`src/rtl/memory_access_unit.sv`:
```
// Memory-stage data-bus master: word-aligned Avalon-style requests, byte-lane stores, formatted loads, pipeline stall.
// Optional misaligned-access trap is compiled in when MEMORY_ALIGN_CHECK_EN is defined.
module memory_access_unit #(
  parameter int READ_LATENCY = 1
) (
  input  logic        clk,
  input  logic        reset,
  input  logic        memory_read_memory,
  input  logic        memory_write_memory,
  input  logic [2:0]  load_store_type_memory,
  input  logic [31:0] ALU_output_memory,
  input  logic [31:0] write_data_memory,
  input  logic        external_stall,
  output logic [31:0] data_address,
  output logic        data_read,
  output logic        data_write,
  output logic [3:0]  data_byteenable,
  output logic [31:0] data_writedata,
  input  logic [31:0] data_readdata,
  input  logic        data_waitrequest,
  output logic [31:0] read_data_memory,
  output logic        memory_stall,
  output logic        address_error
);
  typedef enum logic [1:0] {IDLE, REQ, RDATA, DONE} state_t;
  localparam logic [2:0] LAT = 3'(READ_LATENCY);

  state_t      r_state;
  logic [2:0]  r_count;
  logic [31:0] r_capture;

  logic [1:0]  w_k;
  logic        w_misaligned, w_active, w_rd_req, w_wr_req, w_accept, w_data_cycle;
  logic [3:0]  w_store_be;
  logic [31:0] w_store_data, w_load_fmt;

  function automatic logic [31:0] format_load(input logic [31:0] word, input logic [31:0] rt,
                                              input logic [2:0] kind, input logic [1:0] k);
    logic [7:0]  b;
    logic [15:0] h;
    logic [4:0]  sl, sr;
    b  = word[{k, 3'b000} +: 8];
    h  = k[1] ? word[31:16] : word[15:0];
    sl = {~k, 3'b000};
    sr = {k, 3'b000};
    case (kind)
      3'b001:  format_load = {{24{b[7]}}, b};
      3'b010:  format_load = {24'd0, b};
      3'b011:  format_load = {{16{h[15]}}, h};
      3'b100:  format_load = {16'd0, h};
      3'b101:  format_load = (word << sl) | (rt & ~(32'hFFFF_FFFF << sl));
      3'b110:  format_load = (word >> sr) | (rt & ~(32'hFFFF_FFFF >> sr));
      default: format_load = word;
    endcase
  endfunction

  assign w_k = ALU_output_memory[1:0];

`ifdef MEMORY_ALIGN_CHECK_EN
  always_comb begin
    w_misaligned = 1'b0;
    case (load_store_type_memory)
      3'b000:         w_misaligned = (w_k != 2'b00);
      3'b011, 3'b100: w_misaligned = w_k[0];
      default:        w_misaligned = 1'b0;
    endcase
  end
`else
  assign w_misaligned = 1'b0;
`endif

  // Sub-word stores replicate the datum on every lane; byte enables pick the live lane(s).
  always_comb begin
    w_store_be   = 4'b1111;
    w_store_data = write_data_memory;
    case (load_store_type_memory)
      3'b001, 3'b010: begin
        w_store_be   = 4'b0001 << w_k;
        w_store_data = {4{write_data_memory[7:0]}};
      end
      3'b011, 3'b100: begin
        w_store_be   = w_k[1] ? 4'b1100 : 4'b0011;
        w_store_data = {2{write_data_memory[15:0]}};
      end
      default: ;
    endcase
  end

  // Requests are gated by reset so the bus sees nothing in the reset cycle itself.
  assign w_active     = (r_state == IDLE) || (r_state == REQ);
  assign w_rd_req     = w_active && memory_read_memory && !w_misaligned && !reset;
  assign w_wr_req     = w_active && memory_write_memory && !memory_read_memory && !w_misaligned && !reset;
  assign w_accept     = !data_waitrequest;
  assign w_data_cycle = (r_state == RDATA) && (r_count == 3'd1);
  assign w_load_fmt   = format_load(data_readdata, write_data_memory, load_store_type_memory, w_k);

  assign data_address     = (w_rd_req || w_wr_req) ? {ALU_output_memory[31:2], 2'b00} : 32'd0;
  assign data_read        = w_rd_req;
  assign data_write       = w_wr_req;
  assign data_byteenable  = w_rd_req ? 4'b1111 : (w_wr_req ? w_store_be : 4'b0000);
  assign data_writedata   = w_wr_req ? w_store_data : 32'd0;
  assign read_data_memory = w_data_cycle ? w_load_fmt : ((r_state == DONE) ? r_capture : 32'd0);
  assign memory_stall     = w_rd_req || (w_wr_req && !w_accept) || ((r_state == RDATA) && (r_count != 3'd1));
  assign address_error    = (r_state == IDLE) && (memory_read_memory || memory_write_memory)
                            && w_misaligned && !reset;

  always_ff @(posedge clk or posedge reset) begin
    if (reset) begin
      r_state   <= IDLE;
      r_count   <= 3'd0;
      r_capture <= 32'd0;
    end else begin
      case (r_state)
        IDLE, REQ: begin
          if (w_rd_req) begin
            if (w_accept) begin
              r_state <= RDATA;
              r_count <= LAT;
            end else begin
              r_state <= REQ;
            end
          end else if (w_wr_req) begin
            // An accepted write parks in DONE while the pipeline is held so it is not reissued.
            if (w_accept) r_state <= external_stall ? DONE : IDLE;
            else          r_state <= REQ;
          end else begin
            r_state <= IDLE;
          end
        end
        RDATA: begin
          if (r_count == 3'd1) begin
            r_count <= 3'd0;
            if (external_stall) begin
              r_capture <= w_load_fmt;
              r_state   <= DONE;
            end else begin
              r_state <= IDLE;
            end
          end else begin
            r_count <= r_count - 3'd1;
          end
        end
        DONE: begin
          if (!external_stall) r_state <= IDLE;
        end
        default: r_state <= IDLE;
      endcase
    end
  end

  a_no_read_and_write: assert property (@(posedge clk) disable iff (reset)
    !(memory_read_memory && memory_write_memory));
endmodule
```
`config.mk`:
```
export PLATFORM = ihp-sg13g2
export DESIGN_NAME = memory_access_unit
export DESIGN_NICKNAME = d
export VERILOG_FILES = /design/src/rtl/memory_access_unit.sv
export SDC_FILE = /design/constraint.sdc
export NUM_CORES = 1
export LEC_CHECK = 0
export BUFFER_PORTS_ARGS = -buffer_cell sg13g2_buf_2
export CORE_MARGIN = 24
export CORE_UTILIZATION = 57
export CTS_CLUSTER_DIAMETER = 150
export DETAILED_ROUTE_END_ITERATION = 16
export PLACE_DENSITY_LB_ADDON = 0.12
export SLEW_MARGIN = 20
export SYNTH_ARGS = -nofsm -noshare
export SYNTH_HDL_FRONTEND = slang
export SYNTH_SLANG_ARGS = --single-unit
```
`constraint.sdc`:
```
create_clock -name clk -period 3.1 [get_ports clk]
set_input_delay 0.62 -clock clk [delete_from_list [all_inputs] [get_ports clk]]
set_output_delay 0.62 -clock clk [all_outputs]
set_load 0.02 [all_outputs]
```
# Word-level counts from Yosys, hierarchy flattened
# Cells that the tools add are included.
[op_classes]
n_mux = 23
reduce_logical = 22
addsub = 1
n_eq_ne = 15
bitwise_logic = 7
n_shift = 6
[ops]
columns = ["op", "count"]
rows = [
  ["32-bit one-hot mux with 6 select lines", 1],
  ["32-bit two-way mux", 4],
  ["32-bit AND", 2],
  ["32-bit inverter", 2],
  ["32-bit OR", 2],
  ["32-bit one-hot mux with 2 select lines", 1],
  ["32-bit by 6-bit variable part select with 8-bit output", 1],
  ["32-bit by 5-bit left shift with 32-bit output", 1],
  ["32-bit by 5-bit left shift with 32-bit output, first input constant", 1],
  ["32-bit by 5-bit >> shifter with 32-bit output", 1],
  ["32-bit by 5-bit >> shifter with 32-bit output, first input constant", 1],
  ["16-bit two-way mux", 1],
  ["2-bit two-way mux", 7],
  ["4-bit two-way mux", 3],
  ["3-bit == test, second input constant", 3],
  ["3-bit two-way mux", 3],
  ["1-bit logical AND", 8],
  ["4-bit one-hot mux with 2 select lines", 1],
  ["3-bit by 1-bit == test with 1-bit output, second input constant", 2],
  ["3-bit by 2-bit == test with 1-bit output, second input constant", 2],
  ["2-bit inequality test, second input constant", 3],
  ["2-bit one-hot mux with 3 select lines", 1],
  ["3-bit one-hot mux with 2 select lines", 1],
  ["3-bit AND reduction", 2],
  ["13 further kinds", 20],
]
[totals]
inputBits = 105
reg_bits = 37
out_inout_bits = 104
elab_cells = 77

# Longest topological paths before layout
# Gate-level depths: netlist of the first run.
[logic_depth]
ltp_word = 8
ltp_mapped = 9
mapped_depth_nobuf = 5

# Worst setup path after synthesis of the first run
# OpenSTA, ideal clock, no wires.
[synth_path]
path_type = "input port to output port"
startpoint = "input ALU_output_memory[1]"
endpoint = "output read_data_memory[22]"
arrival_ns = 1.500
path_stages = 8
setup_slack_ns = 0.980
path_buffers = 3
t_required_ns = 2.480
cell_sequence = "buf_16 > mux4_1 > mux2_1 > and3_1 > buf_8 > buf_8 > a21oi_1 > o21ai_1"
[synth_between]
elab_chain_len = 7
elab_cells_between_ends = 15
classes_between = "shift: 5; mux: 3; bitwise: 7"
[synth_lines]
columns = ["element", "line", "rtl"]
rows = [
  ["from (decl)", "11", "input logic [31:0] ALU_output_memory,"],
  ["2-bit inverter", "44", "sl = {~k, 3'b000};"],
  ["32-bit by 5-bit left shift with 32-bit output", "51", "3'b101: format_load = (word << sl) | (rt & ~(32'hFFFF_FFFF << sl));"],
  ["32-bit inverter", "51", ""],
  ["32-bit AND", "51", ""],
  ["32-bit OR", "51", ""],
  ["32-bit one-hot mux with 6 select lines (*)", "46", "case (kind)"],
  ["32-bit two-way mux (*)", "102", "assign read_data_memory = w_data_cycle ? w_load_fmt : ((r_state == DONE) ? r_capture : 32'd0);"],
  ["to (decl)", "21", "output logic [31:0] read_data_memory,"],
]
# Every way passes the cells marked *; elsewhere a longest branch is shown, timed or not.

# Final worst setup path of the first run
[layout_path]
startpoint = "input ALU_output_memory[0]"
endpoint = "output read_data_memory[4]"
# The elaborated chain is that of the path after synthesis.

==> results of run 1 <==
-- worst register-to-register path: cells and delay by family (launching register included) --
| family | cells | stage delay [ns] |
|---|---|---|
| buffers and inverters | 3 | 0.48 |
| DFF | 1 | 0.22 |
| and+or+nand+nor | 4 | 0.81 |
| AOI/OAI and AO/OA | 1 | 0.07 |
-- Yosys cell counts --
master	count
a21o_1	11
a21oi_1	77
a21oi_2	2
a221oi_1	14
a22oi_1	60
and2_1	67
and3_1	17
and4_1	7
buf_1	45
buf_16	4
buf_2	22
buf_4	13
buf_8	14
dfrbpq_1	37
inv_1	26
inv_2	3
mux2_1	43
mux4_1	5
nand2_1	80
nand2b_1	15
nand2b_2	1
nand3_1	43
nand3b_1	6
nand4_1	2
nor2_1	38
nor2_2	1
nor2b_1	24
nor2b_2	1
nor3_1	14
nor3_2	2
nor4_1	14
nor4_2	2
o21ai_1	56
or2_1	4
or2_2	1
tielo	1
xor2_1	1
-- area by class of cell --
| cell class | instances | area (µm²) |
|---|---|---|
| Clock buffer | 9 | 130.6 |
| Clock inverter | 3 | 16.33 |
| Fill cell | 857 | 5051 |
| Inverter | 29 | 163.3 |
| Multi-Input combinational cell | 608 | 6281 |
| Sequential cell | 37 | 1813 |
| Tie cell | 3 | 21.77 |
| Timing Repair Buffer | 300 | 2569 |
-- cells in the final DEF (no fill, tap or decap) --
| cell | count |
|---|---|
| mux4_1 | 5 |
| and3_1 | 17 |
| a21oi_2 | 2 |
| nor4_1 | 14 |
| nand2b_2 | 1 |
| buf_4 | 10 |
| nand2_1 | 80 |
| and4_1 | 7 |
| o21ai_1 | 56 |
| nor4_2 | 2 |
| nor2b_2 | 1 |
| nand2b_1 | 15 |
| a221oi_1 | 14 |
| and2_1 | 67 |
| or2_2 | 1 |
| buf_1 | 87 |
| tielo | 3 |
| nand4_1 | 2 |
| mux2_1 | 43 |
| a21oi_1 | 77 |
| nor3_1 | 14 |
| a22oi_1 | 60 |
| nor2_1 | 38 |
| nor3_2 | 2 |
| nand3_1 | 43 |
| nand3b_1 | 6 |
| or2_1 | 4 |
| buf_2 | 212 |
| nor2b_1 | 24 |
| xor2_1 | 1 |
| nor2_2 | 1 |
| dfrbpq_1 | 37 |
| inv_2 | 3 |
| a21o_1 | 11 |
| inv_1 | 29 |
-- stage by stage --
step,instances,hold WS (ns),instance area [µm²],utilization [%]
after floorplan,775,0.2734,9506,-
after CTS,989,0.3048,11000,68.52
final,989,0.3069,11000,68.52
after detailed placement,977,0.2926,10850,67.61
after global placement,977,0.2854,10850,67.61
after global routing,989,0.3198,11000,68.52
-- worst max-delay path by stage --
| stage | startpoint | endpoint | cells after the start | slack (ns) |
|---|---|---|---|---|
| global route | load_store_type_memory[1] | read_data_memory[13] | 9 | 0.26 |
| floorplan | ALU_output_memory[1] | read_data_memory[22] | 8 | 0.98 |
| CTS | load_store_type_memory[1] | read_data_memory[13] | 9 | 0.41 |
| global placement | ALU_output_memory[0] | read_data_memory[4] | 10 | 0.44 |
| detailed placement | load_store_type_memory[1] | read_data_memory[13] | 9 | 0.42 |
| finish | ALU_output_memory[0] | read_data_memory[4] | 10 | 0.37 |
-- registers in the layout, indices dropped and copies added, names as in the netlist --
name	flops
r_capture	32
r_count	3
r_state	2
-- power groups by stage --
stage	sequential, mW	combinational (mW)	clock, mW
after global routing	1.05	1.28	0.236
after detailed placement	1.03	1.17	0
after CTS	1.03	1.17	0.218
after floorplan	1.01	0.785	0
after global placement	1.02	1.13	0
final	1.03	1.18	0.213
-- metal layers --
metal | wire (µm) | vias to the layer above | share of wire [%]
Metal5 | 49 | - | 0.15
Metal4 | 3102 | 6 | 9.5
Metal3 | 13030 | 468 | 40
Metal2 | 16490 | 3208 | 50
Metal1 | - | 3175 | -
-- kinds of logic after synthesis --
family	after synthesis	share of synthesized area [%]
multiplexers	48	10.23
AND/OR/NAND/NOR	339	32.30
XOR/XNOR	1	0.1530
other	1	0.07649
AO/OA/AOI/OAI	220	23.50
buffers and inverters	127	14.65
flip-flops	37	19.10
==> results.sh, run 1 <==
export IMPL_hold_violations=0
export IMPL_via_count=6857
export IMPL_cap_violations=0
export IMPL_synth_top_cell_by_area="dfrbpq_1"
export IMPL_synth_area_leaders="dfrbpq_1 (19%), mux2_1 (8.2%), a21oi_1 (7.4%), a22oi_1 (6.9%), and2_1 (6.4%)"
export IMPL_cp_common_cell="buf_1"
export IMPL_path_class="input pin to output pin"
export IMPL_intPower_mw=1.524
export IMPL_drive_above_1_share_pct=23.76
export IMPL_overflow=0
export IMPL_cp_num_buf_inv=5
export IMPL_cts_resized=0
export IMPL_layout_setup_ws_ns=0.3716
export IMPL_rsz0062_at_grt="no"
export IMPL_start_kind="input pin"
export IMPL_cp_cell_sequence="buf_2 -> buf_1 -> buf_1 -> mux4_1 -> nor2_1 -> nor4_1 -> nor4_1 -> buf_1 -> o21ai_1 -> buf_2"
export IMPL_drc=0
export IMPL_grt_pass1_wl_um=47150
export IMPL_swShare_pct=37.12
export IMPL_syn2layout_area_growth_pct=15.85
export IMPL_hpwl_um=27700
export IMPL_vdd_ir_drop_max_v=0.006447
export IMPL_pwr_share_comb_pct=48.7
export IMPL_min_to="r_capture[1]"
export IMPL_clkSinkCount=37
export IMPL_reg2reg_from="r_state[1]"
export IMPL_reg2reg_setup_slack_ns=1.40
export IMPL_yosys_warnings=1
export IMPL_drt_first_pass_iters=5
export IMPL_dp_slack_ns=0.4220
export IMPL_antenna_cells=0
export IMPL_cts_setup_buffers=0
export IMPL_maxSlewViolCount=0
export IMPL_use_metal2_pct=37.36
export IMPL_antenna_found_initial=0
export IMPL_cpPeakStageDelay_ns=0.30
export IMPL_track_usage_pct=13.58
export IMPL_clock_power_share_pct=8.8
export IMPL_clockBufferDepth=2
export IMPL_cpMaxStageDelayCell="mux4_1"
export IMPL_dieArea_um2=31340
export IMPL_fin_setup_tns_ns=0
export IMPL_design_portCount=209
export IMPL_ys_ff_latch=37
export IMPL_avgSynthCellArea_um2=12.28
export IMPL_worstReg2RegEnd="r_capture[3]"
export IMPL_power_density_nw_per_um2=220.5
export IMPL_postRouteAntennaNets=0
export IMPL_start_util_pct=59.15
export IMPL_min_path_type="register to register"
export IMPL_cp_max_fo=8
export IMPL_cts_tree="done"
export IMPL_h_tree_depth=3
export IMPL_vias_per_cell=6.933
export IMPL_fp_row_count=33
export IMPL_cts_made_buffers=9
export IMPL_finalCritPeriodShare_pct=88.01
export IMPL_synth_cell_type_count=37
export IMPL_taps=0
export IMPL_cts_hold_fix_buffers=0
export IMPL_die_w_um=177.0
export IMPL_power_total_mw=2.425
export IMPL_nNetsFinal=1093
export IMPL_yosysSeqAreaShare_pct=19.10
export IMPL_busiest_layer="Metal2"
export IMPL_cp_data_arrival_time_ns=2.11
export IMPL_grt_max_degree=9
export IMPL_hold_path_depth=2
export IMPL_clk_pin_slew_ns=0.04
export IMPL_p_sw_mw=0.9002
export IMPL_fin_skew_ns=0.003230
export IMPL_relSlewSlack_pct=81.18
export IMPL_period_needed_ns=2.728
export IMPL_gr_usage_metal4_pct=0.4480
export IMPL_required_ns=2.48
export IMPL_port_buffer_count=205
export IMPL_drv_fanout=0
export IMPL_wl_per_cell_um=33.04
export IMPL_use_metal3_pct=18.73
export IMPL_status="complete, no violations"
export IMPL_critPathCaptureType="output pin"
export IMPL_clk_latency_ns=0.22
export IMPL_core_area_um2=16050
export IMPL_synth_area_um2=9491
export IMPL_grt_pass1_vias=6284
export IMPL_setup_viol=0
export IMPL_fp_dieH_um=177.0
export IMPL_path_delay_family="buffers and inverters"
export IMPL_power_leakage_nw=377.3
export IMPL_pwr_share_seq_pct=42.5
export IMPL_synth_top_area_share_pct=19.10
export IMPL_wirelength_um=32670
export IMPL_drt_iter0_drc=605
export IMPL_ff2ff_path_depth=8
export IMPL_root_buffer="buf_4"
export IMPL_fmax_ghz=0.3665
export IMPL_routabilityCongestion=0.6298
export IMPL_worst_pin_slew_ns=0.4720
export IMPL_syn_inst=773
export IMPL_min_delay_start="r_capture[1]"
Power figures use the tool's default switching activity.
==> run 2, diff against run 1 <==
--- a/config.mk
+++ b/config.mk
@@ -6,7 +6,7 @@
 export NUM_CORES = 1
 export LEC_CHECK = 0
 export BUFFER_PORTS_ARGS = -buffer_cell sg13g2_buf_2
-export CORE_MARGIN = 24
+export CORE_MARGIN = 25
 export CORE_UTILIZATION = 57
 export CTS_CLUSTER_DIAMETER = 150
 export DETAILED_ROUTE_END_ITERATION = 16
==> run 2 against run 1 <==
  * Largest power group unchanged
  * Critical endpoint is now read_data_memory[14]
  * Largest cell class unchanged
  * Critical path depth fell by 1
  * Total power is 0.51% higher
  * Via count hardly changed
==> results.sh, run 2 (synthesis results as in run 1) <==
export IMPL_worst_pin_slew_ns=0.4812
export IMPL_start_kind="input pin"
export IMPL_power_leakage_nw=370.7
export IMPL_fin_skew_ns=0.004071
export IMPL_fp_row_count=33
export IMPL_fin_setup_tns_ns=0
export IMPL_clk_pin_slew_ns=0.04
export IMPL_fp_dieH_um=179.0
export IMPL_utilization_pct=68.74
export IMPL_port_buffer_count=205
export IMPL_hold_violations=0
export IMPL_largestRegisters="r_capture: 32 flops, r_count: 3 flops, r_state: 2 flops"
export IMPL_dp_slack_ns=0.3650
export IMPL_antenna_cells=0
export IMPL_startpoint="load_store_type_memory[1]"
export IMPL_grt_pass1_vias=6466
export IMPL_cts_hold_fix_buffers=0
export IMPL_core_area_um2=15990
export IMPL_root_buffer="buf_4"
export IMPL_placed_cells=975
export IMPL_layout_setup_ws_ns=0.2794
export IMPL_cp_max_fo=8
export IMPL_cpPeakStageDelay_ns=0.37
export IMPL_grt_max_degree=9
export IMPL_critPathCaptureType="output pin"
export IMPL_antenna_found_initial=0
export IMPL_cts_setup_buffers=0
export IMPL_min_delay_start="r_capture[8]"
export IMPL_n_fill_cell=875
export IMPL_wirelength_um=33280
export IMPL_regMostFlops="r_capture"
export IMPL_min_path_type="register to register"
export IMPL_path_delay_family="simple AND/OR/NAND/NOR gates"
export IMPL_via_count=6855
export IMPL_drv_fanout=0
export IMPL_design_portCount=209
export IMPL_vias_per_cell=6.945
export IMPL_nNetsFinal=1091
export IMPL_finalCritPeriodShare_pct=90.99
export IMPL_die_w_um=179.0
export IMPL_track_usage_pct=13.71
export IMPL_fmax_ghz=0.3545
export IMPL_vdd_ir_drop_max_v=0.007854
export IMPL_cpMaxStageDelayCell="nor4_2"
export IMPL_grt_pass1_wl_um=48310
export IMPL_cp_num_buf_inv=4
export IMPL_period_needed_ns=2.821
export IMPL_cts_resized=0
export IMPL_clockBufferDepth=2
export IMPL_cp_cell_sequence="buf_2 -> buf_1 -> buf_1 -> nand2b_1 -> nor4_2 -> a221oi_1 -> nand4_1 -> a21o_1 -> buf_2"
export IMPL_routabilityCongestion=0.5968
export IMPL_postRouteAntennaNets=0
export IMPL_drc=0
export IMPL_layout_commonest_cell="buf_2"
export IMPL_cts_tree="done"
export IMPL_status="complete, no violations"
export IMPL_layout_cells_non_filler=987
export IMPL_ff_latch_area_um2=1813
export IMPL_cap_violations=0
export IMPL_hpwl_um=28380
export IMPL_h_tree_depth=3
export IMPL_rsz0062_at_grt="no"
export IMPL_multi_input_area_um2=6281
export IMPL_setup_viol=0
export IMPL_clk_latency_ns=0.22
export IMPL_path_class="input pin to output pin"
export IMPL_drive_above_1_share_pct=23.51
export IMPL_overflow=0
export IMPL_wl_per_cell_um=33.71
export IMPL_maxSlewViolCount=0
export IMPL_cts_made_buffers=9
export IMPL_largest_register_ffs=32
export IMPL_clkSinkCount=37
export IMPL_cp_data_arrival_time_ns=2.20
export IMPL_drt_first_pass_iters=7
export IMPL_final_cell_mix="buf_2 (208), buf_1 (88), nand2_1 (80)"
export IMPL_power_density_nw_per_um2=221.8
export IMPL_drt_iter0_drc=716
export IMPL_reg2reg_from="r_state[1]"
export IMPL_dieArea_um2=32060
export IMPL_relSlewSlack_pct=80.81
export IMPL_syn2layout_area_growth_pct=15.79
export IMPL_required_ns=2.48
export IMPL_taps=0
export IMPL_start_util_pct=59.37
-- run 2: changes by cell type in the layout (fill, tap and decap cells not counted) --
cell | previous run | this run
buf_1 | 87 | 88
buf_2 | 212 | 208
buf_8 | 0 | 1
-- run 2: worst paths after layout --
check                                        to  slack [ns]  cells past startpoint
min                                r_capture[8]        0.30                      2
max in group asynchronous         r_capture[18]        1.86                      4
max reg2reg                        r_capture[2]        1.36                      8
max                        read_data_memory[14]        0.28                      9
min in group asynchronous            r_state[0]        0.69                      2
min reg2reg                        r_capture[8]        0.30                      2
-- run 2: stage by stage --
stage | total power [mW] | hold WS, ns | cell area (µm²)
floorplan | 1.794 | 0.2734 | 9506
global placement | 2.159 | 0.2830 | 10840
detailed placement | 2.207 | 0.2904 | 10840
CTS | 2.431 | 0.3012 | 10990
global route | 2.575 | 0.3107 | 10990
finish | 2.437 | 0.3027 | 10990
-- run 2: worst reg2reg max path, stage delays in order (launching register included) --
cell	delay (ns)
dfrbpq_1	0.22
nand2b_1	0.13
nor4_2	0.36
and2_1	0.25
buf_1	0.15
buf_1	0.18
buf_1	0.19
nor2_1	0.06
a21oi_1	0.07
-- run 2: report_power, final --
part	switching, mW	internal (mW)	total, mW
logic	0.722	0.469	1.19
clock network	0.107	0.109	0.216
registers	0.0826	0.947	1.03
total	0.912	1.52	2.44
-- run 2: layout make-up --
cell class / instances / area share [%]
timing repair buffer: 298 / 23.33
multi-input combinational: 608 / 57.16
inverter: 29 / 1.486
clock buffer: 9 / 1.189
tie: 3 / 0.1981
sequential: 37 / 16.49
clock inverter: 3 / 0.1486
-- run 2: metal layers --
metal	global-route usage, %	up-vias	wire, µm
Metal1	-	3165	-
Metal2	37.00	3174	16740
Metal3	19.01	502	13140
Metal4	1.058	14	3286
Metal5	0	-	113
==> run 3, diff against run 2 <==
--- a/config.mk
+++ b/config.mk
@@ -6,10 +6,10 @@
 export NUM_CORES = 1
 export LEC_CHECK = 0
 export BUFFER_PORTS_ARGS = -buffer_cell sg13g2_buf_2
-export CORE_MARGIN = 25
 export CORE_UTILIZATION = 57
 export CTS_CLUSTER_DIAMETER = 150
 export DETAILED_ROUTE_END_ITERATION = 16
+export HOLD_SLACK_MARGIN = 0.08
 export PLACE_DENSITY_LB_ADDON = 0.12
 export SLEW_MARGIN = 20
 export SYNTH_ARGS = -nofsm -noshare
==> run 3 against run 2 <==
  * Worst setup slack improved by 0.039 ns
  * Via count fell by 1.4%
  * Sequential power hardly changed
  * Wire length decreased by 7.0%
  * Final area shrank 0.21%
  * First-iteration DRC count shrank 19%
  * Cell count unchanged
  * Critical path type unchanged
  * Critical endpoint unchanged
  * Largest power group unchanged
==> results.sh, run 3 (synthesis results as in run 1) <==
export IMPL_grt_pass1_vias=6390
export IMPL_setup_viol=0
export IMPL_cp_data_arrival_time_ns=2.16
export IMPL_antenna_found_initial=0
export IMPL_via_count=6761
export IMPL_start_kind="input pin"
export IMPL_track_usage_pct=15.13
export IMPL_cts_hold_fix_buffers=0
export IMPL_cts_resized=0
export IMPL_fp_dieH_um=164.0
export IMPL_power_leakage_nw=368.7
export IMPL_clk_latency_ns=0.22
export IMPL_clk_pin_slew_ns=0.04
export IMPL_dieArea_um2=26910
export IMPL_layout_commonest_cell="buf_2"
export IMPL_fin_skew_ns=0.006404
export IMPL_fp_row_count=33
export IMPL_worst_pin_slew_ns=0.4344
export IMPL_reg2reg_setup_slack_ns=1.38
export IMPL_clkSinkCount=37
export IMPL_grt_pass1_wl_um=46070
export IMPL_period_needed_ns=2.781
export IMPL_taps=0
export IMPL_dpl_cell_area_um2=10820
export IMPL_layout_cells_non_filler=987
export IMPL_power_density_nw_per_um2=220.0
export IMPL_maxSlewViolCount=0
export IMPL_drt_iter0_drc=578
export IMPL_min_delay_start="r_capture[8]"
export IMPL_relSlewSlack_pct=82.67
export IMPL_overflow=0
export IMPL_status="complete, no violations"
export IMPL_postRouteAntennaNets=0
export IMPL_antenna_cells=0
export IMPL_path_class="input pin to output pin"
export IMPL_start_util_pct=59.15
export IMPL_finalCritPeriodShare_pct=89.72
export IMPL_critPathCaptureType="output pin"
export IMPL_worstReg2RegEnd="r_capture[7]"
export IMPL_regMostFlops="r_capture"
export IMPL_drv_fanout=0
export IMPL_cap_violations=0
export IMPL_min_path_type="register to register"
export IMPL_clockBufferDepth=2
export IMPL_cts_made_buffers=9
export IMPL_reg2reg_from="r_state[1]"
export IMPL_syn2layout_area_growth_pct=15.54
export IMPL_ff2ff_path_depth=8
export IMPL_largestRegisters="r_capture: 32 flops, r_count: 3 flops, r_state: 2 flops"
export IMPL_placed_cells=975
export IMPL_wl_metal3_um=12970
export IMPL_core_area_um2=16050
export IMPL_design_portCount=209
export IMPL_fmax_ghz=0.3595
export IMPL_fin_setup_tns_ns=0
export IMPL_routabilityCongestion=0.5690
export IMPL_drc=0
export IMPL_vias_per_cell=6.850
export IMPL_cts_setup_buffers=0
export IMPL_required_ns=2.48
export IMPL_hold_path_depth=2
export IMPL_wl_per_cell_um=31.36
export IMPL_drt_first_pass_iters=6
export IMPL_cp_max_fo=8
export IMPL_die_w_um=164.0
export IMPL_min_to="r_capture[8]"
export IMPL_vdd_ir_drop_max_v=0.004971
export IMPL_hpwl_um=26000
export IMPL_grt_max_degree=9
export IMPL_wirelength_um=30950
export IMPL_root_buffer="buf_4"
export IMPL_drive_above_1_share_pct=23.30
export IMPL_final_cell_mix="buf_2 (208), buf_1 (90), nand2_1 (80)"
export IMPL_hold_violations=0
export IMPL_stdcell_area_um2=10970
export IMPL_largest_register_ffs=32
export IMPL_rsz0062_at_grt="no"
export IMPL_wl_metal4_um=2207
export IMPL_cts_tree="done"
export IMPL_port_buffer_count=205
export IMPL_metal2_length_um=15710
export IMPL_nNetsFinal=1091
export IMPL_h_tree_depth=3
run 3: through the flow:
step           total power, mW  hold slack, ns  utilization (%)  setup WS, ns
6_report                 2.413          0.3049            68.34        0.3185
3_5_place_dp             2.181          0.2887            67.42        0.3654
5_1_grt                  2.548          0.3192            68.34        0.2003
4_1_cts                  2.401          0.3015            68.34        0.3525
2_1_floorplan            1.794          0.2734                -        0.9795
3_3_place_gp             2.143          0.2840            67.42        0.4223
run 3: worst max-delay path by stage:
| stage | from | to | depth (start not counted) |
|---|---|---|---|
| 2_1_floorplan | ALU_output_memory[1] | read_data_memory[22] | 8 |
| 3_3_place_gp | ALU_output_memory[0] | read_data_memory[14] | 9 |
| 5_1_grt | load_store_type_memory[1] | read_data_memory[14] | 9 |
| 4_1_cts | ALU_output_memory[0] | read_data_memory[14] | 9 |
| 6_report | ALU_output_memory[0] | read_data_memory[14] | 9 |
| 3_5_place_dp | ALU_output_memory[0] | read_data_memory[14] | 9 |
run 3: worst max-delay path, stage by stage:
cell	delay [ns]
buf_2	0.12
buf_1	0.26
buf_1	0.24
nand2b_1	0.13
a221oi_1	0.13
a22oi_1	0.12
nand4_1	0.24
a21o_1	0.19
buf_2	0.10
run 3: where the power goes:
group | internal, mW | switching, mW
Sequential | 0.946 | 0.0794
Combinational | 0.466 | 0.702
Clock | 0.109 | 0.110
Total | 1.52 | 0.891
run 3: final cells by class:
type	count	area [µm²]
clock buffers	9	130.6
inverters	29	163.3
flip-flops and latches	37	1813
clock inverters	3	16.33
tie cells	3	21.77
repair buffers	298	2540
fillers	904	5080
multi-input cells	608	6281
run 3: routing by layer:
metal | global-route usage (%) | vias to the layer above | part of all wire [%]
Metal4 | 0.3403 | 2 | 7.1
Metal5 | 0.1477 | - | 0.24
Metal2 | 39.91 | 3184 | 51
Metal3 | 22.10 | 407 | 42
Metal1 | - | 3168 | -
